$ cat config.mk
export PLATFORM = asap7
export DESIGN_NAME = logic_unit_pipe_flat
export DESIGN_NICKNAME = d
export VERILOG_FILES = /design/src/rtl/logic_unit_pipe_if.sv /design/src/rtl/logic_unit_pipe.sv /design/src/flat_wrapper.sv
export SDC_FILE = /design/constraint.sdc
export NUM_CORES = 1
export LEC_CHECK = 0
export BUFFER_PORTS_ARGS = -buffer_cell BUFx2_ASAP7_75t_R
export CAP_MARGIN = 20
export CORE_MARGIN = 2
export CORE_UTILIZATION = 28
export CORNER = TC
export DETAILED_ROUTE_END_ITERATION = 12
export PLACE_DENSITY = 0.48
export SLEW_MARGIN = 10
export SYNTH_ARGS = -nofsm -noshare
export SYNTH_HDL_FRONTEND = slang
export SYNTH_SLANG_ARGS = --single-unit
$ cat constraint.sdc
# times in ps, capacitances in fF
create_clock -name clk -period 910 [get_ports clk]
set_input_delay 136.5 -clock clk [delete_from_list [all_inputs] [get_ports clk]]
set_output_delay 136.5 -clock clk [all_outputs]
set_load 5 [all_outputs]
$ cat src/rtl/logic_unit_pipe_if.sv
// Operand/result handshake bundle for logic_unit_pipe.
// The slave modport is the unit itself; the master modport is the decoder/consumer side.
interface logic_unit_pipe_if #(
  parameter int unsigned WIDTH     = 16,
  parameter int unsigned CNT_WIDTH = 8
);
  logic                 flush;
  logic                 in_valid;
  logic                 in_ready;
  logic [WIDTH-1:0]     a;
  logic [WIDTH-1:0]     b;
  logic [2:0]           func;
  logic                 out_valid;
  logic                 out_ready;
  logic [WIDTH-1:0]     result;
  logic [2:0]           out_func;
  logic                 zero;
  logic                 parity;
  logic [CNT_WIDTH-1:0] op_count;

  modport slave (
    input  flush, in_valid, a, b, func, out_ready,
    output in_ready, out_valid, result, out_func, zero, parity, op_count
  );

  modport master (
    output flush, in_valid, a, b, func, out_ready,
    input  in_ready, out_valid, result, out_func, zero, parity, op_count
  );
endinterface

$ cat src/rtl/logic_unit_pipe.sv
// Two-stage pipelined bitwise logic unit with valid/ready backpressure,
// per-result zero/parity flags and a wrapping completed-operation counter.
module logic_unit_pipe #(
  parameter int unsigned WIDTH     = 16,
  parameter int unsigned CNT_WIDTH = 8
) (
  input logic              clk,
  input logic              rst,
  logic_unit_pipe_if.slave bus
);

  logic                 r_s1_valid;
  logic [WIDTH-1:0]     r_a;
  logic [WIDTH-1:0]     r_b;
  logic [2:0]           r_func;

  logic                 r_s2_valid;
  logic [WIDTH-1:0]     r_result;
  logic [2:0]           r_out_func;
  logic                 r_zero;
  logic                 r_parity;
  logic [CNT_WIDTH-1:0] r_op_count;

  logic                 w_s2_adv;
  logic                 w_s1_adv;
  logic                 w_out_hs;
  logic [WIDTH-1:0]     w_res;

  assign w_s2_adv = !r_s2_valid || bus.out_ready;
  assign w_s1_adv = !r_s1_valid || w_s2_adv;
  assign w_out_hs = r_s2_valid && bus.out_ready;

  always_comb begin
    w_res = '0;
    unique case (r_func)
      3'b000: w_res = r_a & r_b;
      3'b001: w_res = r_a | r_b;
      3'b010: w_res = ~(r_a & r_b);
      3'b011: w_res = ~(r_a | r_b);
      3'b100: w_res = r_a ^ r_b;
      3'b101: w_res = ~(r_a ^ r_b);
      3'b110: w_res = ~r_a;
      3'b111: w_res = r_a & ~r_b;
    endcase
  end

  always_ff @(posedge clk or negedge rst) begin
    if (!rst) begin
      r_s1_valid <= 1'b0;
      r_a        <= '0;
      r_b        <= '0;
      r_func     <= '0;
      r_s2_valid <= 1'b0;
      r_result   <= '0;
      r_out_func <= '0;
      r_zero     <= 1'b0;
      r_parity   <= 1'b0;
      r_op_count <= '0;
    end else begin
      if (w_s1_adv) begin
        r_s1_valid <= bus.in_valid;
        r_a        <= bus.a;
        r_b        <= bus.b;
        r_func     <= bus.func;
      end
      // Flags only move with a real result so they hold while out_valid is low.
      if (w_s2_adv) begin
        r_s2_valid <= r_s1_valid;
        if (r_s1_valid) begin
          r_result   <= w_res;
          r_out_func <= r_func;
          r_zero     <= ~|w_res;
          r_parity   <= ^w_res;
        end
      end
      if (w_out_hs && !bus.flush) begin
        r_op_count <= r_op_count + 1'b1;
      end
      // Flush wins over any same-cycle handshake: both valids drop, data stays.
      if (bus.flush) begin
        r_s1_valid <= 1'b0;
        r_s2_valid <= 1'b0;
      end
    end
  end

  assign bus.in_ready  = w_s1_adv;
  assign bus.out_valid = r_s2_valid;
  assign bus.result    = r_result;
  assign bus.out_func  = r_out_func;
  assign bus.zero      = r_zero;
  assign bus.parity    = r_parity;
  assign bus.op_count  = r_op_count;

endmodule

$ cat src/flat_wrapper.sv
// flat-port wrapper written by rule: the top's interface ports become plain ports
module logic_unit_pipe_flat 
#(
  parameter int unsigned WIDTH     = 16,
  parameter int unsigned CNT_WIDTH = 8
)
  (clk, rst, bus_flush, bus_in_valid, bus_a, bus_b, bus_func, bus_out_ready, bus_in_ready, bus_out_valid, bus_result, bus_out_func, bus_zero, bus_parity, bus_op_count);
  logic_unit_pipe_if #(.WIDTH(WIDTH), .CNT_WIDTH(CNT_WIDTH)) bus_i ();
  input logic clk;
  input logic rst;
  input wire logic [$bits(bus_i.flush)-1:0] bus_flush;
  input wire logic [$bits(bus_i.in_valid)-1:0] bus_in_valid;
  input wire logic [$bits(bus_i.a)-1:0] bus_a;
  input wire logic [$bits(bus_i.b)-1:0] bus_b;
  input wire logic [$bits(bus_i.func)-1:0] bus_func;
  input wire logic [$bits(bus_i.out_ready)-1:0] bus_out_ready;
  output wire logic [$bits(bus_i.in_ready)-1:0] bus_in_ready;
  output wire logic [$bits(bus_i.out_valid)-1:0] bus_out_valid;
  output wire logic [$bits(bus_i.result)-1:0] bus_result;
  output wire logic [$bits(bus_i.out_func)-1:0] bus_out_func;
  output wire logic [$bits(bus_i.zero)-1:0] bus_zero;
  output wire logic [$bits(bus_i.parity)-1:0] bus_parity;
  output wire logic [$bits(bus_i.op_count)-1:0] bus_op_count;
  assign bus_i.flush = bus_flush;
  assign bus_i.in_valid = bus_in_valid;
  assign bus_i.a = bus_a;
  assign bus_i.b = bus_b;
  assign bus_i.func = bus_func;
  assign bus_i.out_ready = bus_out_ready;
  assign bus_in_ready = bus_i.in_ready;
  assign bus_out_valid = bus_i.out_valid;
  assign bus_result = bus_i.result;
  assign bus_out_func = bus_i.out_func;
  assign bus_zero = bus_i.zero;
  assign bus_parity = bus_i.parity;
  assign bus_op_count = bus_i.op_count;
  logic_unit_pipe #(.WIDTH(WIDTH), .CNT_WIDTH(CNT_WIDTH)) u_core (.clk(clk), .rst(rst), .bus(bus_i));
endmodule
==> results.ini, run 1 <==
[detailed_routing]
first_pass_iters = 4
wl_per_cell_microns = 1.94
wl_mm = 1.37
avgViaCountPerCell = 6.42
dr_wl_m4_microns = 112
drt-m2-wl_microns = 583
vias = 4538
drcViolationCount = 0
top_layer = M5
wl_m3_microns = 623
drtIter0Drc = 176
ant_nets = 0

[cts]
cts_buffer_depth = 2
hold_buffers = 0
clock_latency_ps = 65
postCtsSetupBuffers = 0
cts_root_buf = BUFx4
clkSinkCount = 66
path_clk_slew_ps = 25
cts_tree = built
numCtsBuffers = 9
cts_max_level = 3
ctsResizeCount = 0

[global_route]
grt_start_max_net_pins = 67
grt_first_pass_wirelength_mm = 2.21
gr-usage-all-layers = 0.0441
grt_overflow = 0
first_global_vias = 4257

[worst_setup_path]
critPathKind = register to register
crit_family = flip-flops
startpoint_type = register
reg2reg_to = u_core.bus.parity
crit_top_cell = XNOR2x1
crit_arrival_ps = 551
max_stage_delay_ps = 130
critPathCaptureType = register
ff2ff_path_depth = 9
path_buf_inv = 1
r2r_setup_slack_ps = 407
r2r_start = u_core.r_func[2]
crit_chain = INVx4 -> NAND2x2 -> OR3x1 -> OA211x2 -> XNOR2x2 -> XNOR2x1 -> XNOR2x1 -> XNOR2x1 -> OA21x2
cp_max_fo = 36
crit_required_ps = 957
crit_slowest_cell = DFFASRHQNx1

[flow_run]
drv_cap = 0

[synthesis]
ys_types = 33
synthCells = 484
syn-cell-area_sq_um = 68.1
async_flop_share = 1.00
ys.flop_type = DFFASRHQNx1
ys_ff_latch = 66
syn_avg_cell_area_sq_um = 0.141
ys_seq_area_frac = 0.367
yosys_warnings = 1

[finish]
syn_to_final_growth_pct = 13.6
antennaDiodeCount = 0
drive_gt1_frac = 0.391
fin_nets = 628

[outcome]
run_status = finished, final reports clean

[place]
place_ws_ps = 422
dp.final_hpwl_mm = 1.03
gp_congestion = 0.525
io_buffer_count = 70

[timing]
setup-violations-final = 0
fmax_mhz = 1990
min_period_ps = 503
tightestPinTransition_ps = 216
hold_viol_final = 0
fin_skew_ps = 4.53
tns_ps = 0
rsz0062_at_grt = no
fin_ws_ps = 407
maxSlewViolCount = 0
max_slew_margin = 0.325
timing.final.crit_share = 0.553

[hold_path]
hold_class = register to register
min-delay-start = u_core.bus.result[12]
worstHoldEndpoint = u_core.bus.result[12]
hold_path_depth = 1

[power]
power_frac_seq = 0.376
combinationalPowerShare = 0.402
clock_power_share = 0.223
powerDensity_nw_per_um2 = 3370
p_leak_nw = 48.9
ir_worst_vdd_uv = 914
p_sw_mw = 0.103
swShare = 0.395
intPower_mw = 0.158

[floorplan]
fp.dieH_microns = 19.6
die_area_sq_um = 384
coreArea_sq_um = 239
num_rows = 57
die_w_microns = 19.6
start_util = 0.286
ioPinCount = 71

[cell type report]
type,count,area (sq um)
Tap cell,114,3.32
Fill cell,1178,161
Clock buffer,9,0.919
Timing Repair Buffer,74,5.45
Sequential cell,66,25.0
Tie cell,66,2.89
Clock inverter,7,0.656
Multi-Input combinational cell,318,36.8
Inverter,53,2.39
[sequential cells by signal, summed over array words and instances (netlist names)]
signal	flops
u_core.r_func	3
u_core.bus.result	16
u_core.bus.out_valid	1
u_core.bus.parity	1
u_core.bus.op_count	8
u_core.r_a	16
u_core.bus.out_func	3
u_core.bus.zero	1
u_core.r_b	16
u_core.r_s1_valid	1
[worst reg2reg max path, stage delays in order, from the launching register on]
cell and delay [ps]:
DFFASRHQNx1 130, INVx4 85, NAND2x2 62, OR3x1 38, OA211x2 41, XNOR2x2 34, XNOR2x1 24, XNOR2x1 27
XNOR2x1 24, OA21x2 22
[routing by layer]
layer / vias to the layer above / track usage
M1: 1762 / -
M2: 2581 / 0.100
M3: 155 / 0.0801
M4: 40 / 0.0209
M5: 0 / 0.0156
M6: 0 / 0
M7: - / 0
[synth_stat cells (all sizes together), types with 18 or more instances]
master / count / area, sq um
AND2: 18 / 1.57
AO21: 35 / 3.06
OR3: 26 / 2.27
XNOR2: 36 / 5.95
OA21: 23 / 2.35
NOR2: 38 / 3.38
NAND2: 32 / 2.86
DFFASRHQN: 66 / 25.0
BUF: 46 / 3.91
INV: 53 / 2.39
OA211: 26 / 3.03
OAI21: 18 / 2.10
[power groups by stage]
stage               Combinational, mW  Clock (mW)  Sequential, mW
finish                          0.105      0.0580          0.0980
global route                    0.111      0.0628          0.0991
CTS                             0.106      0.0600          0.0982
detailed placement              0.106           0           0.100
global placement                0.105           0           0.100
floorplan                      0.0922           0          0.0951
[cell families (layout without fill, tap and decap cells)]
logic type | after synthesis | after routing | synth area share
compound gates | 137 | 137 | 0.251
xor+xnor | 37 | 37 | 0.0899
fa+ha+maj | 16 | 16 | 0.0308
buf+inv | 99 | 143 | 0.0924
flops | 66 | 66 | 0.367
other cells | 1 | 66 | 0.000642
simple gates | 128 | 128 | 0.168
[cells in the final DEF, fill, tap and decap left out, types with 3 or more instances in the layout]
cell | netlist | layout
OA21x2 | 23 | 23
AO32x1 | 4 | 4
BUFx2 | 32 | 70
TIEHIx1 | 1 | 66
OR2x2 | 4 | 4
NOR2x1 | 37 | 37
DFFASRHQNx1 | 66 | 66
AND3x1 | 4 | 4
XNOR2x1 | 12 | 12
INVx1 | 50 | 50
AO21x1 | 35 | 35
AND2x2 | 18 | 18
INVx5 | 0 | 3
OA222x2 | 13 | 13
NAND2x1 | 31 | 31
MAJx2 | 16 | 16
AO31x2 | 13 | 13
OAI21x1 | 18 | 18
BUFx3 | 10 | 4
OA211x2 | 26 | 26
OR3x1 | 26 | 26
XNOR2x2 | 24 | 24
AND4x1 | 4 | 4
BUFx4 | 0 | 9
[per-stage QoR]
| step | total power, mW | instance area, sq um | instances | hold WS (ps) | util |
|---|---|---|---|---|---|
| 2_1_floorplan | 0.187 | 71.0 | 549 | 56.0 | - |
| 3_3_place_gp | 0.205 | 75.9 | 691 | 59.7 | 0.318 |
| 3_5_place_dp | 0.206 | 75.9 | 691 | 59.1 | 0.318 |
| 4_1_cts | 0.264 | 77.4 | 707 | 58.2 | 0.325 |
| 5_1_grt | 0.272 | 77.4 | 707 | 61.0 | 0.325 |
| 6_report | 0.261 | 77.4 | 707 | 57.4 | 0.325 |
[worst max path at each step]
stage / startpoint / end / slack, ps / depth (start not counted)
6_report: u_core.r_func[2] / u_core.bus.parity / 407 / 9
5_1_grt: u_core.r_func[2] / u_core.bus.parity / 392 / 9
4_1_cts: u_core.r_func[2] / u_core.bus.parity / 414 / 9
3_5_place_dp: u_core.r_func[2] / u_core.bus.parity / 422 / 9
3_3_place_gp: u_core.r_func[2] / u_core.bus.parity / 428 / 9
2_1_floorplan: bus_out_ready / u_core.bus.op_count[7] / 539 / 8
(Power assumes the default switching activity.)
==> inputs of run 2 (changes only) <==
==> constraint.sdc (replaced) <==
# times in ps, capacitances in fF
create_clock -name clk -period 506 [get_ports clk]
set_input_delay 75.9 -clock clk [delete_from_list [all_inputs] [get_ports clk]]
set_output_delay 75.9 -clock clk [all_outputs]
set_load 5 [all_outputs]
==> results.ini, run 2 (same netlist as run 1, synthesis figures left out) <==
[cts]
postCtsSetupBuffers = 0  ; unchanged
cts_max_level = 3  ; unchanged
ctsResizeCount = 0  ; unchanged
clock_latency_ps = 65  ; about the same
hold_buffers = 0  ; unchanged
clkSinkCount = 66  ; unchanged
path_clk_slew_ps = 26  ; was 25 ps
cts_buffer_depth = 2  ; unchanged
cts_root_buf = BUFx4  ; unchanged
cts_tree = built  ; unchanged
numCtsBuffers = 9  ; unchanged

[detailed_routing]
wl_m3_microns = 648  ; was 623 microns
vias = 4520  ; was 4538
drt-m2-wl_microns = 603  ; was 583 microns
avgViaCountPerCell = 6.33  ; was 6.42
wl_per_cell_microns = 1.98  ; was 1.94 microns
drtIter0Drc = 104  ; was 176
first_pass_iters = 3  ; was 4
ant_nets = 0  ; unchanged
dr_wl_m4_microns = 101  ; was 112 microns
wl_mm = 1.41  ; was 1.37 mm
drcViolationCount = 0  ; unchanged

[worst_setup_path]
crit_required_ps = 554  ; was 957 ps
startpoint_type = register  ; unchanged
r2r_start = u_core.r_func[0]  ; was u_core.r_func[2]
r2r_setup_slack_ps = 84  ; was 407 ps
crit_arrival_ps = 470  ; was 551 ps
critPathCaptureType = register  ; unchanged
critPathKind = register to register  ; unchanged
cp_max_fo = 57  ; was 36
ff2ff_path_depth = 9  ; unchanged
reg2reg_to = u_core.bus.parity  ; unchanged

[finish]
regArea_sq_um = 25.0  ; unchanged
drive_gt1_frac = 0.398  ; was 0.391
multiInputGateArea_sq_um = 36.8  ; unchanged
fin_nets = 635  ; was 628
fill_cells = 1178  ; unchanged
antennaDiodeCount = 0  ; unchanged
syn_to_final_growth_pct = 14.7  ; was 13.6%
final_cell_mix = BUFx2 (70), DFFASRHQNx1 (66), TIEHIx1 (66)  ; unchanged
mostFrequentLayoutCell = BUFx2  ; unchanged

[timing]
fin_skew_ps = 4.66  ; was 4.53 ps
setup-violations-final = 0  ; unchanged
timing.final.crit_share = 0.833  ; was 0.553
rsz0062_at_grt = no  ; unchanged
hold_viol_final = 0  ; unchanged
fmax_mhz = 2370  ; was 1990 MHz
min_period_ps = 422  ; was 503 ps
maxSlewViolCount = 0  ; unchanged
fin_ws_ps = 84.4  ; was 407 ps
tightestPinTransition_ps = 191  ; was 216 ps
max_slew_margin = 0.402  ; was 0.325
tns_ps = 0  ; unchanged

[floorplan]
die_w_microns = 19.6  ; unchanged
ioPinCount = 71  ; unchanged
coreArea_sq_um = 239  ; unchanged
fp.dieH_microns = 19.6  ; unchanged
num_rows = 57  ; unchanged
die_area_sq_um = 384  ; unchanged
start_util = 0.286  ; unchanged

[global_route]
grt_first_pass_wirelength_mm = 2.23  ; was 2.21 mm
grt_start_max_net_pins = 58  ; was 67
first_global_vias = 4172  ; was 4257
gr-usage-all-layers = 0.0450  ; was 0.0441
grt_overflow = 0  ; unchanged

[outcome]
run_status = finished, final reports clean  ; unchanged

[place]
dp.final_hpwl_mm = 1.08  ; was 1.03 mm
io_buffer_count = 70  ; unchanged
place_ws_ps = 93.0  ; was 422 ps
gp_congestion = 0.525  ; about the same

[hold_path]
hold_class = input pin to register  ; was register to register
hold_path_depth = 2  ; was 1
worstHoldEndpoint = u_core.r_s1_valid  ; was u_core.bus.result[12]
min-delay-start = bus_flush  ; was u_core.bus.result[12]

[power]
p_leak_nw = 50.0  ; was 48.9 nW
powerDensity_nw_per_um2 = 6020  ; was 3370 nW/um^2
ir_worst_vdd_uv = 1500  ; was 914 uV

[flow_run]
drv_cap = 0  ; unchanged

[run 2: final cells by class]
cell class              count  share of cell area
multi-input cells         318               0.471
flip-flops and latches     66               0.320
repair buffers             81              0.0791
well taps                 114              0.0425
tie cells                  66              0.0369
inverters                  53              0.0306
clock buffers               9              0.0118
clock inverters             7             0.00839
[run 2: routing by layer]
| metal | global-route usage | share of wire | up-vias |
|---|---|---|---|
| M7 | 0 | 0 | - |
| M6 | 0 | 0 | 0 |
| M5 | 0.0180 | 0.041 | 0 |
| M4 | 0.0190 | 0.072 | 52 |
| M3 | 0.0817 | 0.46 | 162 |
| M2 | 0.103 | 0.43 | 2530 |
| M1 | - | - | 1776 |
[run 2: power by group]
| part | switching (mW) | internal [mW] |
|---|---|---|
| combinational | 0.101 | 0.0906 |
| clock | 0.0647 | 0.0393 |
| sequential | 0.0199 | 0.154 |
| total | 0.186 | 0.284 |
[run 2: worst max path at each step]
stage / start / cells after the start / end
3_3_place_gp: u_core.r_func[2] / 10 / u_core.bus.parity
4_1_cts: u_core.r_func[2] / 10 / u_core.bus.parity
2_1_floorplan: u_core.r_func[2] / 10 / u_core.bus.parity
3_5_place_dp: u_core.r_func[2] / 10 / u_core.bus.parity
6_report: u_core.r_func[0] / 9 / u_core.bus.parity
5_1_grt: u_core.r_func[0] / 9 / u_core.bus.parity
[run 2: metrics by stage]
step	cells	cell area [sq um]	hold slack (ps)	utilization	total power, mW
floorplan	549	71.0	54.7	-	0.337
global placement	698	76.6	59.4	0.321	0.371
detailed placement	698	76.6	60.6	0.321	0.373
CTS	714	78.2	14.3	0.328	0.476
global route	714	78.2	9.85	0.328	0.491
finish	714	78.2	17.5	0.328	0.470
[run 2: worst max-delay path, stage by stage, from the launching register on]
cell and delay, ps:
DFFASRHQNx1 93, BUFx6f 51, XNOR2x2 50, OA222x2 30
OA211x2 40, XNOR2x1 19, XNOR2x1 26, XNOR2x1 26
XNOR2x1 24, OA21x2 22
==> inputs of run 3 (changes only) <==
--- a/config.mk
+++ b/config.mk
@@ -5,13 +5,14 @@
 export SDC_FILE = /design/constraint.sdc
 export NUM_CORES = 1
 export LEC_CHECK = 0
+export ABC_AREA = 1
 export BUFFER_PORTS_ARGS = -buffer_cell BUFx2_ASAP7_75t_R
 export CAP_MARGIN = 20
 export CORE_MARGIN = 2
 export CORE_UTILIZATION = 28
 export CORNER = TC
 export DETAILED_ROUTE_END_ITERATION = 12
-export PLACE_DENSITY = 0.48
+export PLACE_DENSITY = 0.47
 export SLEW_MARGIN = 10
 export SYNTH_ARGS = -nofsm -noshare
 export SYNTH_HDL_FRONTEND = slang
==> constraint.sdc (replaced) <==
# times in ps, capacitances in fF
create_clock -name clk -period 430 [get_ports clk]
set_input_delay 64.5 -clock clk [delete_from_list [all_inputs] [get_ports clk]]
set_output_delay 64.5 -clock clk [all_outputs]
set_load 5 [all_outputs]
==> results.ini, run 3 <==
[outcome]
run_status = finished, final reports clean  ; unchanged

[global_route]
gr-usage-all-layers = 0.0514  ; was 0.0450
grt_overflow = 0  ; unchanged
first_global_vias = 4859  ; was 4172
grt_first_pass_wirelength_mm = 2.68  ; was 2.23 mm
grt_start_max_net_pins = 35  ; was 58

[synthesis]
ys_ff_latch = 66  ; unchanged
netlist.area_leader.share = 0.336  ; was 0.367
synth_common_cells = NOR2x1 (94), INVx1 (78), NAND2x1 (67), DFFASRHQNx1 (66), AO21x1 (57)  ; was DFFASRHQNx1 (66), INVx1 (50), NOR2x1 (37), AO21x1 (35), BUFx2 (32)
yosysTopAreaCell = DFFASRHQNx1  ; unchanged
ys.flop_type = DFFASRHQNx1  ; unchanged
synthCells = 589  ; was 484
async_flop_share = 1.00  ; unchanged
ys_types = 30  ; was 33
syn-cell-area_sq_um = 74.4  ; was 68.1 sq um
syn_avg_cell_area_sq_um = 0.126  ; was 0.141 sq um
synth.area.top_cells = DFFASRHQNx1 (34%), NOR2x1 (11%), NAND2x1 (7.9%), AO21x1 (6.7%), OAI21x1 (6.0%)  ; was DFFASRHQNx1 (37%), XNOR2x2 (5.6%), NOR2x1 (4.7%), AO21x1 (4.5%), AO31x2 (4.5%)
yosysMostFrequentCell = NOR2x1  ; was DFFASRHQNx1
yosys_warnings = 1  ; unchanged
ys_seq_area_frac = 0.336  ; was 0.367

[place]
dp.final_hpwl_mm = 1.32  ; was 1.08 mm
io_buffer_count = 70  ; unchanged
placed_area_sq_um = 84.6  ; was 76.6 sq um
gp_congestion = 0.519  ; was 0.525

[worst_setup_path]
crit_required_ps = 474  ; was 554 ps
critPathKind = register to register  ; unchanged
critPathCaptureType = register  ; unchanged
startpoint_type = register  ; unchanged
ff2ff_path_depth = 12  ; was 9
crit_family = XOR/XNOR gates  ; unchanged
r2r_start = u_core.r_func[0]  ; unchanged
crit_arrival_ps = 457  ; was 470 ps
crit_chain = BUFx3 -> AND2x2 -> NAND2x2 -> BUFx10 -> OAI21x1 -> AOI21x1 -> AOI21x1 -> XOR2x1 -> XOR2x2 -> XOR2x2 -> XOR2x1 -> OAI21x1  ; was BUFx6f -> XNOR2x2 -> OA222x2 -> OA211x2 -> XNOR2x1 -> XNOR2x1 -> XNOR2x1 -> XNOR2x1 -> OA21x2
cp_max_fo = 23  ; was 57
max_stage_delay_ps = 74  ; was 93 ps
r2r_setup_slack_ps = 16  ; was 84 ps
path_buf_inv = 2  ; was 1
reg2reg_to = u_core.bus.parity  ; unchanged
crit_slowest_cell = DFFASRHQNx1  ; unchanged

[finish]
syn_to_final_growth_pct = 16.2  ; was 14.7%
fill_cells = 1304  ; was 1178
final_cell_mix = NOR2x1 (94), INVx1 (78), BUFx2 (70)  ; was BUFx2 (70), DFFASRHQNx1 (66), TIEHIx1 (66)
utilization = 0.335  ; was 0.328
design_area_sq_um = 86.4  ; was 78.2 sq um
drive_gt1_frac = 0.225  ; was 0.398
antennaDiodeCount = 0  ; unchanged
fin_nets = 763  ; was 635
multiInputGateArea_sq_um = 43.0  ; was 36.8 sq um
regArea_sq_um = 25.0  ; unchanged
mostFrequentLayoutCell = NOR2x1  ; was BUFx2

[detailed_routing]
wl_mm = 1.71  ; was 1.41 mm
avgViaCountPerCell = 6.02  ; was 6.33
ant_nets = 0  ; unchanged
first_pass_iters = 4  ; was 3
vias = 5089  ; was 4520
drcViolationCount = 0  ; unchanged
wl_per_cell_microns = 2.02  ; was 1.98 microns
drtIter0Drc = 97  ; was 104

[floorplan]
coreArea_sq_um = 258  ; was 239 sq um
num_rows = 59  ; was 57
die_w_microns = 20.3  ; was 19.6 microns
start_util = 0.288  ; was 0.286
ioPinCount = 71  ; unchanged
die_area_sq_um = 412  ; was 384 sq um
fp.dieH_microns = 20.3  ; was 19.6 microns

[power]
power_frac_seq = 0.333  ; was 0.371
combinationalPowerShare = 0.438  ; was 0.408
p_leak_nw = 57.6  ; was 50.0 nW
powerDensity_nw_per_um2 = 6940  ; was 6020 nW/um^2
ir_worst_vdd_uv = 2870  ; was 1500 uV
p_sw_mw = 0.246  ; was 0.186 mW
swShare = 0.410  ; was 0.396
intPower_mw = 0.354  ; was 0.284 mW
clock_power_share = 0.228  ; was 0.221

[timing]
rsz0062_at_grt = no  ; unchanged
tns_ps = 0  ; unchanged
fin_skew_ps = 5.62  ; was 4.66 ps
hold_viol_final = 0  ; unchanged
tightestPinTransition_ps = 169  ; was 191 ps
setup-violations-final = 0  ; unchanged
max_slew_margin = 0.471  ; was 0.402
timing.final.crit_share = 0.962  ; was 0.833
maxSlewViolCount = 0  ; unchanged
min_period_ps = 414  ; was 422 ps
fmax_mhz = 2420  ; was 2370 MHz

[cts]
postCtsSetupBuffers = 0  ; unchanged
clkSinkCount = 66  ; unchanged
clock_latency_ps = 66  ; was 65 ps
cts_tree = built  ; unchanged
numCtsBuffers = 9  ; unchanged
path_clk_slew_ps = 25  ; was 26 ps
cts_root_buf = BUFx4  ; unchanged
cts_max_level = 3  ; unchanged
cts_buffer_depth = 2  ; unchanged

[hold_path]
worstHoldEndpoint = u_core.r_b[10]  ; was u_core.r_s1_valid
min-delay-start = bus_b[10]  ; was bus_flush
hold_path_depth = 2  ; unchanged
hold_class = input pin to register  ; unchanged

[flow_run]
drv_cap = 0  ; unchanged

-- run 3: cells by family (layout without fill, tap and decap cells) --
group           after synthesis  count (layout)  synth area share
flops                        66              66             0.336
simple gates                251             251             0.327
other cells                   1              66          0.000588
buf+inv                     108             182            0.0845
xor+xnor                     31              31            0.0678
compound gates              132             132             0.183
-- run 3: worst max-delay path by stage --
| stage | from | to | cells after the start |
|---|---|---|---|
| after floorplan | u_core.r_func[1] | u_core.bus.parity | 13 |
| after global placement | u_core.r_func[0] | u_core.bus.parity | 12 |
| after detailed placement | u_core.r_func[0] | u_core.bus.parity | 12 |
| after CTS | u_core.r_func[0] | u_core.bus.parity | 12 |
| after global routing | u_core.r_func[2] | u_core.bus.parity | 12 |
| final | u_core.r_func[0] | u_core.bus.parity | 12 |
-- run 3: what timing repair did --
action	in CTS	in global routing
endpoints found under the hold margin	0	0
hold buffers	0	0
gates resized for setup	0	2
endpoints found under the setup margin	0	1
-- run 3: through the flow --
step / hold WS (ps) / setup slack (ps) / power, mW / instances
after floorplan: 43.3 / 46.7 / 0.420 / 654
after global placement: 70.4 / 19.9 / 0.469 / 830
after detailed placement: 70.4 / 16.0 / 0.471 / 830
after CTS: 13.7 / 15.5 / 0.608 / 846
after global routing: 11.1 / 3.81 / 0.628 / 846
final: 17.0 / 16.3 / 0.600 / 846
-- run 3: cell type report --
| type | count | share of cell area |
|---|---|---|
| repair buffers | 86 | 0.0776 |
| flip-flops and latches | 66 | 0.289 |
| clock buffers | 11 | 0.0154 |
| multi-input cells | 414 | 0.498 |
| clock inverters | 5 | 0.00489 |
| well taps | 118 | 0.0398 |
| inverters | 80 | 0.0415 |
| tie cells | 66 | 0.0334 |
-- run 3: worst reg2reg max path: stages (launching register included) --
cell	delay, ps
DFFASRHQNx1	74
BUFx3	37
AND2x2	34
NAND2x2	14
BUFx10	34
OAI21x1	25
AOI21x1	18
AOI21x1	23
XOR2x1	33
XOR2x2	36
XOR2x2	28
XOR2x1	25
OAI21x1	12
-- run 3: power groups by stage --
stage / logic, mW / registers [mW] / clock network [mW]
floorplan: 0.219 / 0.201 / 0
global placement: 0.264 / 0.205 / 0
detailed placement: 0.266 / 0.205 / 0
CTS: 0.266 / 0.201 / 0.140
global route: 0.279 / 0.202 / 0.147
finish: 0.263 / 0.200 / 0.137
-- run 3: per-layer routing --
metal	GRT usage	up-vias	wire [microns]
M7	0	-	0
M6	0	0	0
M5	0.0179	0	68
M4	0.0197	40	117
M3	0.0941	163	774
M2	0.121	2829	746
M1	-	2057	-
